==> src/rtl/melody_sequencer.sv <==
// Note sequencer: fetches packed note codes from a synchronous song ROM, plays each note as a
// silent gap followed by a timed sounding phase, and grades player lateness in learn mode.
module melody_sequencer #(
    parameter int              NOTE_W   = 6,
    parameter int              ADDR_W   = 10,
    parameter longint unsigned UNIT_CYC = 6250000,
    parameter longint unsigned GAP_CYC  = 2000000,
    parameter int              MISS_W   = 32,
    parameter longint unsigned GRADE_A  = 900000000,
    parameter longint unsigned GRADE_B  = 2000000000
) (
    input  logic              clk,
    input  logic              reset,
    input  logic              start,
    input  logic              abort,
    input  logic              pause,
    input  logic              learn,
    input  logic              loop_en,
    input  logic [ADDR_W-1:0] song_base,
    input  logic [ADDR_W-1:0] song_len,
    input  logic              key_match,
    output logic [ADDR_W-1:0] rom_addr,
    input  logic [NOTE_W-1:0] rom_data,
    output logic [NOTE_W-3:0] pitch,
    output logic              sounding,
    output logic [NOTE_W-3:0] expect_pitch,
    output logic [ADDR_W-1:0] index,
    output logic              busy,
    output logic              done,
    output logic [MISS_W-1:0] miss_cyc,
    output logic [1:0]        grade,
    output logic [2:0]        fsm_state
);

    localparam int          PW     = NOTE_W - 2;
    localparam logic [31:0] UNIT32 = 32'(UNIT_CYC);
    localparam logic [31:0] GAP32  = 32'(GAP_CYC);

    if ((UNIT_CYC << 3) > 64'hFFFF_FFFF) begin : g_unit_check
        $error("UNIT_CYC << 3 does not fit in 32 bits");
    end
    if (GAP_CYC == 0) begin : g_gap_check
        $error("GAP_CYC must be at least 1");
    end

    typedef enum logic [2:0] {
        S_IDLE, S_FETCH, S_LOAD, S_GAP, S_WAIT_KEY, S_PLAY, S_DONE
    } state_t;

    state_t            state;
    logic              learn_r;
    logic              loop_r;
    logic [ADDR_W-1:0] base_r;
    logic [ADDR_W-1:0] len_r;
    logic [NOTE_W-1:0] note_r;
    logic [31:0]       cnt;
    logic              snd_r;

    logic [PW-1:0]     note_pitch;
    logic [1:0]        dclass;
    logic [31:0]       play_len;
    logic              gap_last;
    logic              play_last;
    logic [ADDR_W-1:0] idx_next;
    logic              end_song;
    logic [MISS_W-1:0] miss_inc;

    assign note_pitch = note_r[PW-1:0];
    assign dclass     = note_r[NOTE_W-1:NOTE_W-2];
    assign play_len   = UNIT32 << dclass;
    assign gap_last   = (cnt == GAP32 - 32'd1);
    assign play_last  = (cnt == play_len - 32'd1);
    assign idx_next   = index + 1'b1;
    assign end_song   = (idx_next == len_r);
    assign miss_inc   = (&miss_cyc) ? miss_cyc : miss_cyc + 1'b1;

    // Pause mutes the buzzer immediately while the pitch stays visible on the display.
    assign sounding  = snd_r & ~pause;
    assign fsm_state = state;

    function automatic logic [1:0] grade_of(input logic lrn, input logic [MISS_W-1:0] m);
        if (!lrn)                 return 2'd2;
        else if (64'(m) < GRADE_A) return 2'd2;
        else if (64'(m) < GRADE_B) return 2'd1;
        else                       return 2'd0;
    endfunction

    always_ff @(posedge clk or negedge reset) begin
        if (!reset) begin
            state        <= S_IDLE;
            learn_r      <= 1'b0;
            loop_r       <= 1'b0;
            base_r       <= '0;
            len_r        <= '0;
            note_r       <= '0;
            cnt          <= '0;
            snd_r        <= 1'b0;
            rom_addr     <= '0;
            pitch        <= '0;
            expect_pitch <= '0;
            index        <= '0;
            busy         <= 1'b0;
            done         <= 1'b0;
            miss_cyc     <= '0;
            grade        <= '0;
        end else begin
            done <= 1'b0;
            if (abort) begin
                state        <= S_IDLE;
                busy         <= 1'b0;
                snd_r        <= 1'b0;
                pitch        <= '0;
                expect_pitch <= '0;
            end else if (!pause) begin
                case (state)
                    S_IDLE, S_DONE: begin
                        if (start) begin
                            index    <= '0;
                            miss_cyc <= '0;
                            grade    <= '0;
                            learn_r  <= learn;
                            loop_r   <= loop_en;
                            base_r   <= song_base;
                            len_r    <= song_len;
                            if (song_len == '0) begin
                                state <= S_DONE;
                                done  <= 1'b1;
                                grade <= grade_of(learn, '0);
                            end else begin
                                state    <= S_FETCH;
                                busy     <= 1'b1;
                                rom_addr <= song_base;
                            end
                        end
                    end
                    S_FETCH: state <= S_LOAD;
                    S_LOAD: begin
                        note_r <= rom_data;
                        cnt    <= '0;
                        state  <= S_GAP;
                    end
                    S_GAP: begin
                        if (gap_last) begin
                            cnt <= '0;
                            if (learn_r && note_pitch != '0) begin
                                state        <= S_WAIT_KEY;
                                expect_pitch <= note_pitch;
                            end else begin
                                state <= S_PLAY;
                                pitch <= note_pitch;
                                snd_r <= (note_pitch != '0);
                            end
                        end else begin
                            cnt <= cnt + 32'd1;
                        end
                    end
                    S_WAIT_KEY: begin
                        // The matching cycle itself is not counted as late.
                        if (key_match) begin
                            state        <= S_PLAY;
                            expect_pitch <= '0;
                            pitch        <= note_pitch;
                            snd_r        <= 1'b1;
                        end else begin
                            miss_cyc <= miss_inc;
                        end
                    end
                    S_PLAY: begin
                        if (play_last) begin
                            pitch <= '0;
                            snd_r <= 1'b0;
                            cnt   <= '0;
                            if (end_song) begin
                                if (loop_r && !learn_r) begin
                                    index    <= '0;
                                    state    <= S_FETCH;
                                    rom_addr <= base_r;
                                end else begin
                                    index <= idx_next;
                                    state <= S_DONE;
                                    busy  <= 1'b0;
                                    done  <= 1'b1;
                                    grade <= grade_of(learn_r, miss_cyc);
                                end
                            end else begin
                                index    <= idx_next;
                                state    <= S_FETCH;
                                rom_addr <= base_r + idx_next;
                            end
                        end else begin
                            cnt <= cnt + 32'd1;
                        end
                    end
                    default: state <= S_IDLE;
                endcase
            end
        end
    end

endmodule

==> config.mk <==
export PLATFORM = asap7
export DESIGN_NAME = melody_sequencer
export DESIGN_NICKNAME = d
export VERILOG_FILES = /design/src/rtl/melody_sequencer.sv
export SDC_FILE = /design/constraint.sdc
export NUM_CORES = 1
export LEC_CHECK = 0
export BUFFER_PORTS_ARGS = -buffer_cell BUFx2_ASAP7_75t_R
export CAP_MARGIN = 20
export CORE_AREA = 2 2 14.9 17.7
export CORNER = TC
export DETAILED_ROUTE_END_ITERATION = 16
export DIE_AREA = 0 0 16.9 19.7
export PLACE_DENSITY = 0.86
export RECOVER_POWER = 100
export SKIP_LAST_GASP = 1
export SYNTH_ARGS = -nofsm -noshare
export SYNTH_HDL_FRONTEND = slang
export SYNTH_SLANG_ARGS = --single-unit
==> constraint.sdc <==
# times in ps, capacitances in fF
create_clock -name clk -period 1270 [get_ports clk]
set_input_delay 127 -clock clk [delete_from_list [all_inputs] [get_ports clk]]
set_output_delay 127 -clock clk [all_outputs]
set_load 1 [all_outputs]
==> results.txt, run 1 <==
Synth Instances = 856
critical-path maximum fanout = 27
antenna-violating nets left = 0
proportion of total power due to net switching = 0.354
slew at the pin closest to its max-slew limit = 341 ps
worst-case clock skew = 9.17 ps
net switching power = 191 µW
number of placed instances with taps included = 1151
first-iteration detailed-routing DRC count = 258
Clk network pwr share = 0.240
detailed-router iteration count before antenna repair = 4
count of placed standard cells in the final layout, fillers left out = 1183
Setup Total Neg Slack = 0 ps
Layout Cell Area excl Fill = 135 µm²
Post-Place Cell Area = 130 µm²
arrival time of the worst setup path = 691 ps
HPWL Detailed = 1870 µm
remaining max-slew budget at the tightest pin = -0.0647
height of the die = 19.7 µm
final worst path period need = 626 ps
run status = complete, but fails checks
Filler Cells Inserted = 1059
number of setup buffers added after CTS = 0
Clk Latency, worst-skew pair = 87 ps
power per unit of standard cell area = 3980 mW/mm²
largest net degree at the start of global routing = 73
synthesis-to-layout area growth = 15.0%
Post-Route Utilization = 0.688
worst-case clock buffer depth = 2
Synth top cells by count = 128 x DFFASRHQNx1_ASAP7_75t_R, 104 x INVx1_ASAP7_75t_R, 63 x OR3x1_ASAP7_75t_R
most common flop cell mapped by yosys = DFFASRHQNx1_ASAP7_75t_R
ANT cells = 0
Static Leakage = 100 nW
share of final-layout standard cells stronger than drive strength 1 = 0.315
CTS H-tree depth = 4
combinational power share = 0.365
GRT Resource Usage Total = 0.0892
count of instances resized after the clock tree is built = 0
synthesized area = 118 µm²
die area = 333 µm²
unrepaired setup endpoints after global routing = false
Root Buffer Master = BUFx4_ASAP7_75t_R
DR vias/cell = 7.31
Horiz. Die Dim = 16.9 µm
Buffers on Ports = 101
sequential share of power = 0.395
weighted congestion reported at the end of routability-driven placement = 0.587
asr flop ratio synth = 1.00
sum of routed wire length over all layers = 2470 µm
Hold Crit Class = register to register
remaining routing DRC violations = 0
pins over their slew limit = 73
setup-violating endpoint count in the final report = 0
number of CTS-inserted buffers = 17
Worst EP required = 1335 ps
flops & latches, synth = 128
CORE AREA = 197 µm²
total power = 539 µW
via count of the first global-routing pass = 7810
tightest hold margin = 56.6 ps
TritonCTS clock tree = built
top cell type's share of synthesized area = 0.412
worst vdd rail ir drop = 1.24 mV
Std-Cell Rows = 57
Unique masters post-synth = 42
number of clock sinks = 128
Worst Setup Slack post-DPL = 667 ps
kind of start point of the critical path = register
Fmax achieved = 1600 MHz
Critical Path End Type = register
final count of hold timing violations = 0
Cell Int Power = 348 µW
Clk pin slew, worst setup/hold paths = 14 ps
number of max-cap violations = 0
top post-synthesis cells by area = DFFASRHQNx1_ASAP7_75t_R 41%, OR3x1_ASAP7_75t_R 4.7%, XNOR2x2_ASAP7_75t_R 4.5%
share of the yosys chip area belonging to registers = 0.412
Yosys Warn Count = 1
Initial Util = 0.598
hold buffer count at cts = 0
Yosys top cell by area = DFFASRHQNx1_ASAP7_75t_R
post-layout worst setup margin = 644 ps
syn avg cell area = 0.138 µm²
most frequent cell after synthesis = DFFASRHQNx1_ASAP7_75t_R
Overflow after GRT = 0
Routed WL per cell = 2.09 µm
first-pass GRT wire length = 3910 µm
via count = 8649
number of primary I/O pins = 102
failing checks = max-slew violations
share of the clock period used by the worst path = 0.493
number of nets in the layout = 1093
critical setup path kind = register to register
area by class of cell:
type	instances	area, µm²	area share
clock inverter	5	0.452	0.00334
sequential	128	48.5	0.358
clock buffer	27	4.96	0.0366
timing repair buffer	103	7.51	0.0554
tie	128	5.60	0.0413
tap	114	3.32	0.0245
multi-input combinational	574	60.5	0.447
inverter	104	4.55	0.0336
final timing paths:
kind / to / depth (start not counted) / slack [ps] / startpoint
worst max-delay path: rom_addr[8]$_DFFE_PN0P_ / 9 / 644 / index[0]$_DFFE_PN0P_
worst min-delay path: expect_pitch[3]$_DFFE_PN0P_ / 1 / 57 / expect_pitch[3]$_DFFE_PN0P_
worst max register to register: rom_addr[8]$_DFFE_PN0P_ / 9 / 644 / index[0]$_DFFE_PN0P_
worst min register to register: expect_pitch[3]$_DFFE_PN0P_ / 1 / 57 / expect_pitch[3]$_DFFE_PN0P_
max in group asynchronous: index[7]$_DFFE_PN0P_ / 2 / 936 / reset
min in group asynchronous: cnt[25]$_DFFE_PN0P_ / 1 / 91 / reset
cell families (layout without fill, tap and decap cells):
group | count (synthesis) | after routing | share of synthesized area
AO/OA/AOI/OAI | 188 | 188 | 0.181
XOR/XNOR | 49 | 49 | 0.0667
adder cells (fa/ha/maj) | 7 | 7 | 0.00965
buffers and inverters | 153 | 239 | 0.0728
flip-flops | 128 | 128 | 0.412
other | 1 | 128 | 0.000371
AND/OR/NAND/NOR | 330 | 330 | 0.258
cells in the final DEF, fill, tap and decap left out, drive strengths merged, types with 38 or more instances in the layout:
master,instances
BUF,130
DFFASRHQN,128
OR3,63
OA21,41
NOR2,38
AND3,49
AO21,45
INV,109
AND2,50
TIEHI,128
NAND2,43
power groups by stage:
| stage | Combinational, mW | Sequential (mW) | Clock (mW) |
|---|---|---|---|
| finish | 0.196 | 0.213 | 0.129 |
| global route | 0.206 | 0.216 | 0.134 |
| CTS | 0.197 | 0.212 | 0.130 |
| detailed placement | 0.197 | 0.214 | 0 |
| global placement | 0.194 | 0.214 | 0 |
| floorplan | 0.179 | 0.195 | 0 |
critical path, cell delays in order (launching register included):
cell and delay (ps):
DFFASRHQNx1_ASAP7_75t_R 91, OR5x1_ASAP7_75t_R 78, XNOR2x2_ASAP7_75t_R 57, XOR2x2_ASAP7_75t_R 33
OR5x1_ASAP7_75t_R 39, OR4x1_ASAP7_75t_R 120, OA22x2_ASAP7_75t_R 63, NAND2x1_ASAP7_75t_R 52
OR4x1_ASAP7_75t_R 33, AND4x2_ASAP7_75t_R 35
registers in the layout (all words and copies together) (netlist names):
signal        count
expect_pitch      4
fsm_state         3
cnt              32
base_r           10
grade             2
done              1
rom_addr         10
pitch             4
note_r            6
index            10
snd_r             1
len_r            10
busy              1
loop_r            1
learn_r           1
miss_cyc         32
metal layers:
layer	up-vias	part of all wire	global-route usage	wire length (µm)
M1	3189	-	-	-
M2	4785	0.31	0.182	768
M3	590	0.55	0.199	1350
M4	85	0.099	0.0227	246
M5	0	0.044	0.0280	109
M6	0	0	0	0
M7	-	0	0	0
Power figures use the tool's default switching activity.
==> run 2, diff against run 1 <==
--- a/config.mk
+++ b/config.mk
@@ -5,13 +5,14 @@
 export SDC_FILE = /design/constraint.sdc
 export NUM_CORES = 1
 export LEC_CHECK = 0
+export ABC_AREA = 1
 export BUFFER_PORTS_ARGS = -buffer_cell BUFx2_ASAP7_75t_R
 export CAP_MARGIN = 20
-export CORE_AREA = 2 2 14.9 17.7
+export CORE_AREA = 2 2 16.4 19.5
 export CORNER = TC
 export DETAILED_ROUTE_END_ITERATION = 16
-export DIE_AREA = 0 0 16.9 19.7
-export PLACE_DENSITY = 0.86
+export DIE_AREA = 0 0 18.4 21.5
+export PLACE_DENSITY = 0.83
 export RECOVER_POWER = 100
 export SKIP_LAST_GASP = 1
 export SYNTH_ARGS = -nofsm -noshare
==> constraint.sdc (replaced) <==
# times in ps, capacitances in fF
create_clock -name clk -period 570 [get_ports clk]
set_input_delay 57 -clock clk [delete_from_list [all_inputs] [get_ports clk]]
set_output_delay 57 -clock clk [all_outputs]
set_load 1 [all_outputs]
==> results.txt, run 2 <==
run status = complete, but fails checks
failing checks = max-slew violations
top cell type's share of synthesized area = 0.360
DR vias/cell = 6.71
Root Buffer Master = BUFx4_ASAP7_75t_R
Buffers on Ports = 101
worst-case clock buffer depth = 2
antenna-violating nets left = 0
unrepaired setup endpoints after global routing = false
Clk pin slew, worst setup/hold paths = 15 ps
share of the yosys chip area belonging to registers = 0.360
critical-path maximum fanout = 16
largest registers in the final layout = cnt: 32 flops, miss_cyc: 32 flops
height of the die = 21.5 µm
Yosys top cell by area = DFFASRHQNx1_ASAP7_75t_R
Synth Instances = 1075
Overflow after GRT = 0
Horiz. Die Dim = 18.4 µm
flops & latches, synth = 128
Routed WL per cell = 1.92 µm
number of nets in the layout = 1366
Worst Setup Slack post-DPL = 96.2 ps
Critical Path End Type = register
via count = 9867
first-pass GRT wire length = 4500 µm
highest-count cells in the layout ignoring fill and taps = 178 x INVx1_ASAP7_75t_R, 137 x BUFx2_ASAP7_75t_R, 129 x NOR2x1_ASAP7_75t_R
ANT cells = 0
setup-violating endpoint count in the final report = 0
Levels on crit path = 12
final count of hold timing violations = 0
Yosys Warn Count = 1
sum of routed wire length over all layers = 2820 µm
Unique masters post-synth = 36
arrival time of the worst setup path = 587 ps
Clk Latency, worst-skew pair = 87 ps
XOR/XNOR Fraction of Synth Area = 0.0309
tightest hold margin = 7.61 ps
via count of the first global-routing pass = 9222
HPWL Detailed = 2200 µm
Hold Crit Class = input pin to register
share of synthesized cell area in and, or, nand and nor gates = 0.327
power per unit of standard cell area = 7010 mW/mm²
count of placed standard cells in the final layout, fillers left out = 1470
Std-Cell Rows = 64
dominant combinational cell family by area after synthesis = simple AND/OR/NAND/NOR gates
Static Leakage = 113 nW
Synth top cells by count = 171 x INVx1_ASAP7_75t_R, 128 x DFFASRHQNx1_ASAP7_75t_R, 127 x NOR2x1_ASAP7_75t_R
share of final-layout standard cells stronger than drive strength 1 = 0.217
Buf+Inv Stages, Crit Path = 0
pins over their slew limit = 94
most frequent cell after synthesis = INVx1_ASAP7_75t_R
largest net degree at the start of global routing = 94
area taken by multi-input logic gates = 75.5 µm²
Fmax achieved = 1950 MHz
number of placed instances with taps included = 1408
synthesized area = 135 µm²
Setup Total Neg Slack = 0 ps
remaining routing DRC violations = 0
most common flop cell mapped by yosys = DFFASRHQNx1_ASAP7_75t_R
Min-Delay Path Depth = 3
syn avg cell area = 0.125 µm²
number of primary I/O pins = 102
Critical Path, Cell by Cell = NOR2x1, NAND2x2, NOR2x2, NAND2x2, NOR2x1, NAND2x2, NAND2x1, NOR2x1, OAI21x1, NOR2x2, AO21x1, OAI22x1
GRT Resource Usage Total = 0.0863
synthesis-to-layout area growth = 16.2%
die area = 396 µm²
weighted congestion reported at the end of routability-driven placement = 0.569
number of max-cap violations = 0
most frequent standard cell in the layout excluding fill and tap cells = INVx1_ASAP7_75t_R
first-iteration detailed-routing DRC count = 190
Worst path top cell family by delay = simple AND/OR/NAND/NOR gates
adder-cell area share of the yosys netlist = 0.00551
hold buffer count at cts = 30
CORE AREA = 247 µm²
register cell area after layout = 48.5 µm²
worst vdd rail ir drop = 2.15 mV
TritonCTS clock tree = built
critical setup path kind = register to register
final worst path period need = 512 ps
area fraction in compound gates after synthesis = 0.197
number of setup buffers added after CTS = 0
worst-case clock skew = 6.71 ps
asr flop ratio synth = 1.00
stage delay of the slowest cell on the critical path = 85 ps
Reg2Reg Depth = 12
CTS H-tree depth = 4
Filler Cells Inserted = 1345
kind of start point of the critical path = register
slew at the pin closest to its max-slew limit = 424 ps
post-layout worst setup margin = 57.9 ps
remaining max-slew budget at the tightest pin = -0.324
Worst EP required = 645 ps
number of clock sinks = 128
number of CTS-inserted buffers = 17
share of the clock period used by the worst path = 0.898
Initial Util = 0.546
count of instances resized after the clock tree is built = 0
master of the slowest instance on the critical path = DFFASRHQNx1_ASAP7_75t_R
top post-synthesis cells by area = DFFASRHQNx1_ASAP7_75t_R 36%, NOR2x1_ASAP7_75t_R 8.2%, NAND2x1_ASAP7_75t_R 7.8%
detailed-router iteration count before antenna repair = 6
## run 2: cell count changes in the layout (fill, tap and decap cells not counted), sizes merged, moves of 20 or more
cell   previous run  this run
XNOR2            33         4
NOR2             38       133
INV             109       187
OAI21            34        74
NAND2            43       128
AOI21            18        51
AND3             49        69
OR3              63        15
OR4              34         7
OA21             41        17
BUF             130       163
OA211            20         0
AO21             45        80
## run 2: stage by stage
step / utilization / power (mW) / cell area [µm²]
after detailed placement: 0.605 / 0.815 / 150
after global routing: 0.634 / 1.14 / 157
final: 0.634 / 1.10 / 157
after global placement: 0.605 / 0.810 / 150
after floorplan: - / 0.741 / 140
after CTS: 0.636 / 1.10 / 157
## run 2: path summary, 6_finish.rpt
| path | startpoint | endpoint | slack (ps) |
|---|---|---|---|
| setup / recovery | index[0]$_DFFE_PN0P_ | index[1]$_DFFE_PN0P_ | 58 |
| hold / removal | rom_data[2] | note_r[2]$_DFFE_PN0P_ | 8 |
| max in group asynchronous | reset | cnt[24]$_DFFE_PN0P_ | 296 |
| setup reg to reg | index[0]$_DFFE_PN0P_ | index[1]$_DFFE_PN0P_ | 58 |
| hold reg to reg | index[3]$_DFFE_PN0P_ | index[3]$_DFFE_PN0P_ | 64 |
| min in group asynchronous | reset | base_r[3]$_DFFE_PN0P_ | 17 |
## run 2: metal layers
metal,wire [µm],vias to the layer above,global-route usage
M1,-,3841,-
M6,0,0,0
M3,1550,548,0.196
M2,929,5384,0.173
M5,101,0,0.0242
M7,0,-,0
M4,241,94,0.0233
## run 2: worst reg2reg max path, stage delays in order (launching register included)
cell and delay (ps):
DFFASRHQNx1_ASAP7_75t_R 85, NOR2x1_ASAP7_75t_R 65, NAND2x2_ASAP7_75t_R 43, NOR2x2_ASAP7_75t_R 24
NAND2x2_ASAP7_75t_R 25, NOR2x1_ASAP7_75t_R 35, NAND2x2_ASAP7_75t_R 26, NAND2x1_ASAP7_75t_R 20
NOR2x1_ASAP7_75t_R 15, OAI21x1_ASAP7_75t_R 15, NOR2x2_ASAP7_75t_R 41, AO21x1_ASAP7_75t_R 79
OAI22x1_ASAP7_75t_R 29
## run 2: cell type report
type,count,share of cell area
Multi-Input combinational cell,736,0.482
Sequential cell,128,0.310
Timing Repair Buffer,140,0.0658
Inverter,178,0.0497
Tie cell,128,0.0357
Clock buffer,23,0.0283
Tap cell,128,0.0238
Clock inverter,9,0.00539
## run 2: logic make-up after synthesis
group	Yosys count
fa+ha+maj	4
compound gates	242
flops	128
other cells	1
simple gates	464
buf+inv	210
xor+xnor	26
## run 2: power by group
| part | total [mW] | internal [mW] | switching (mW) |
|---|---|---|---|
| combinational | 0.418 | 0.191 | 0.227 |
| clock | 0.285 | 0.168 | 0.117 |
| sequential | 0.397 | 0.313 | 0.0841 |
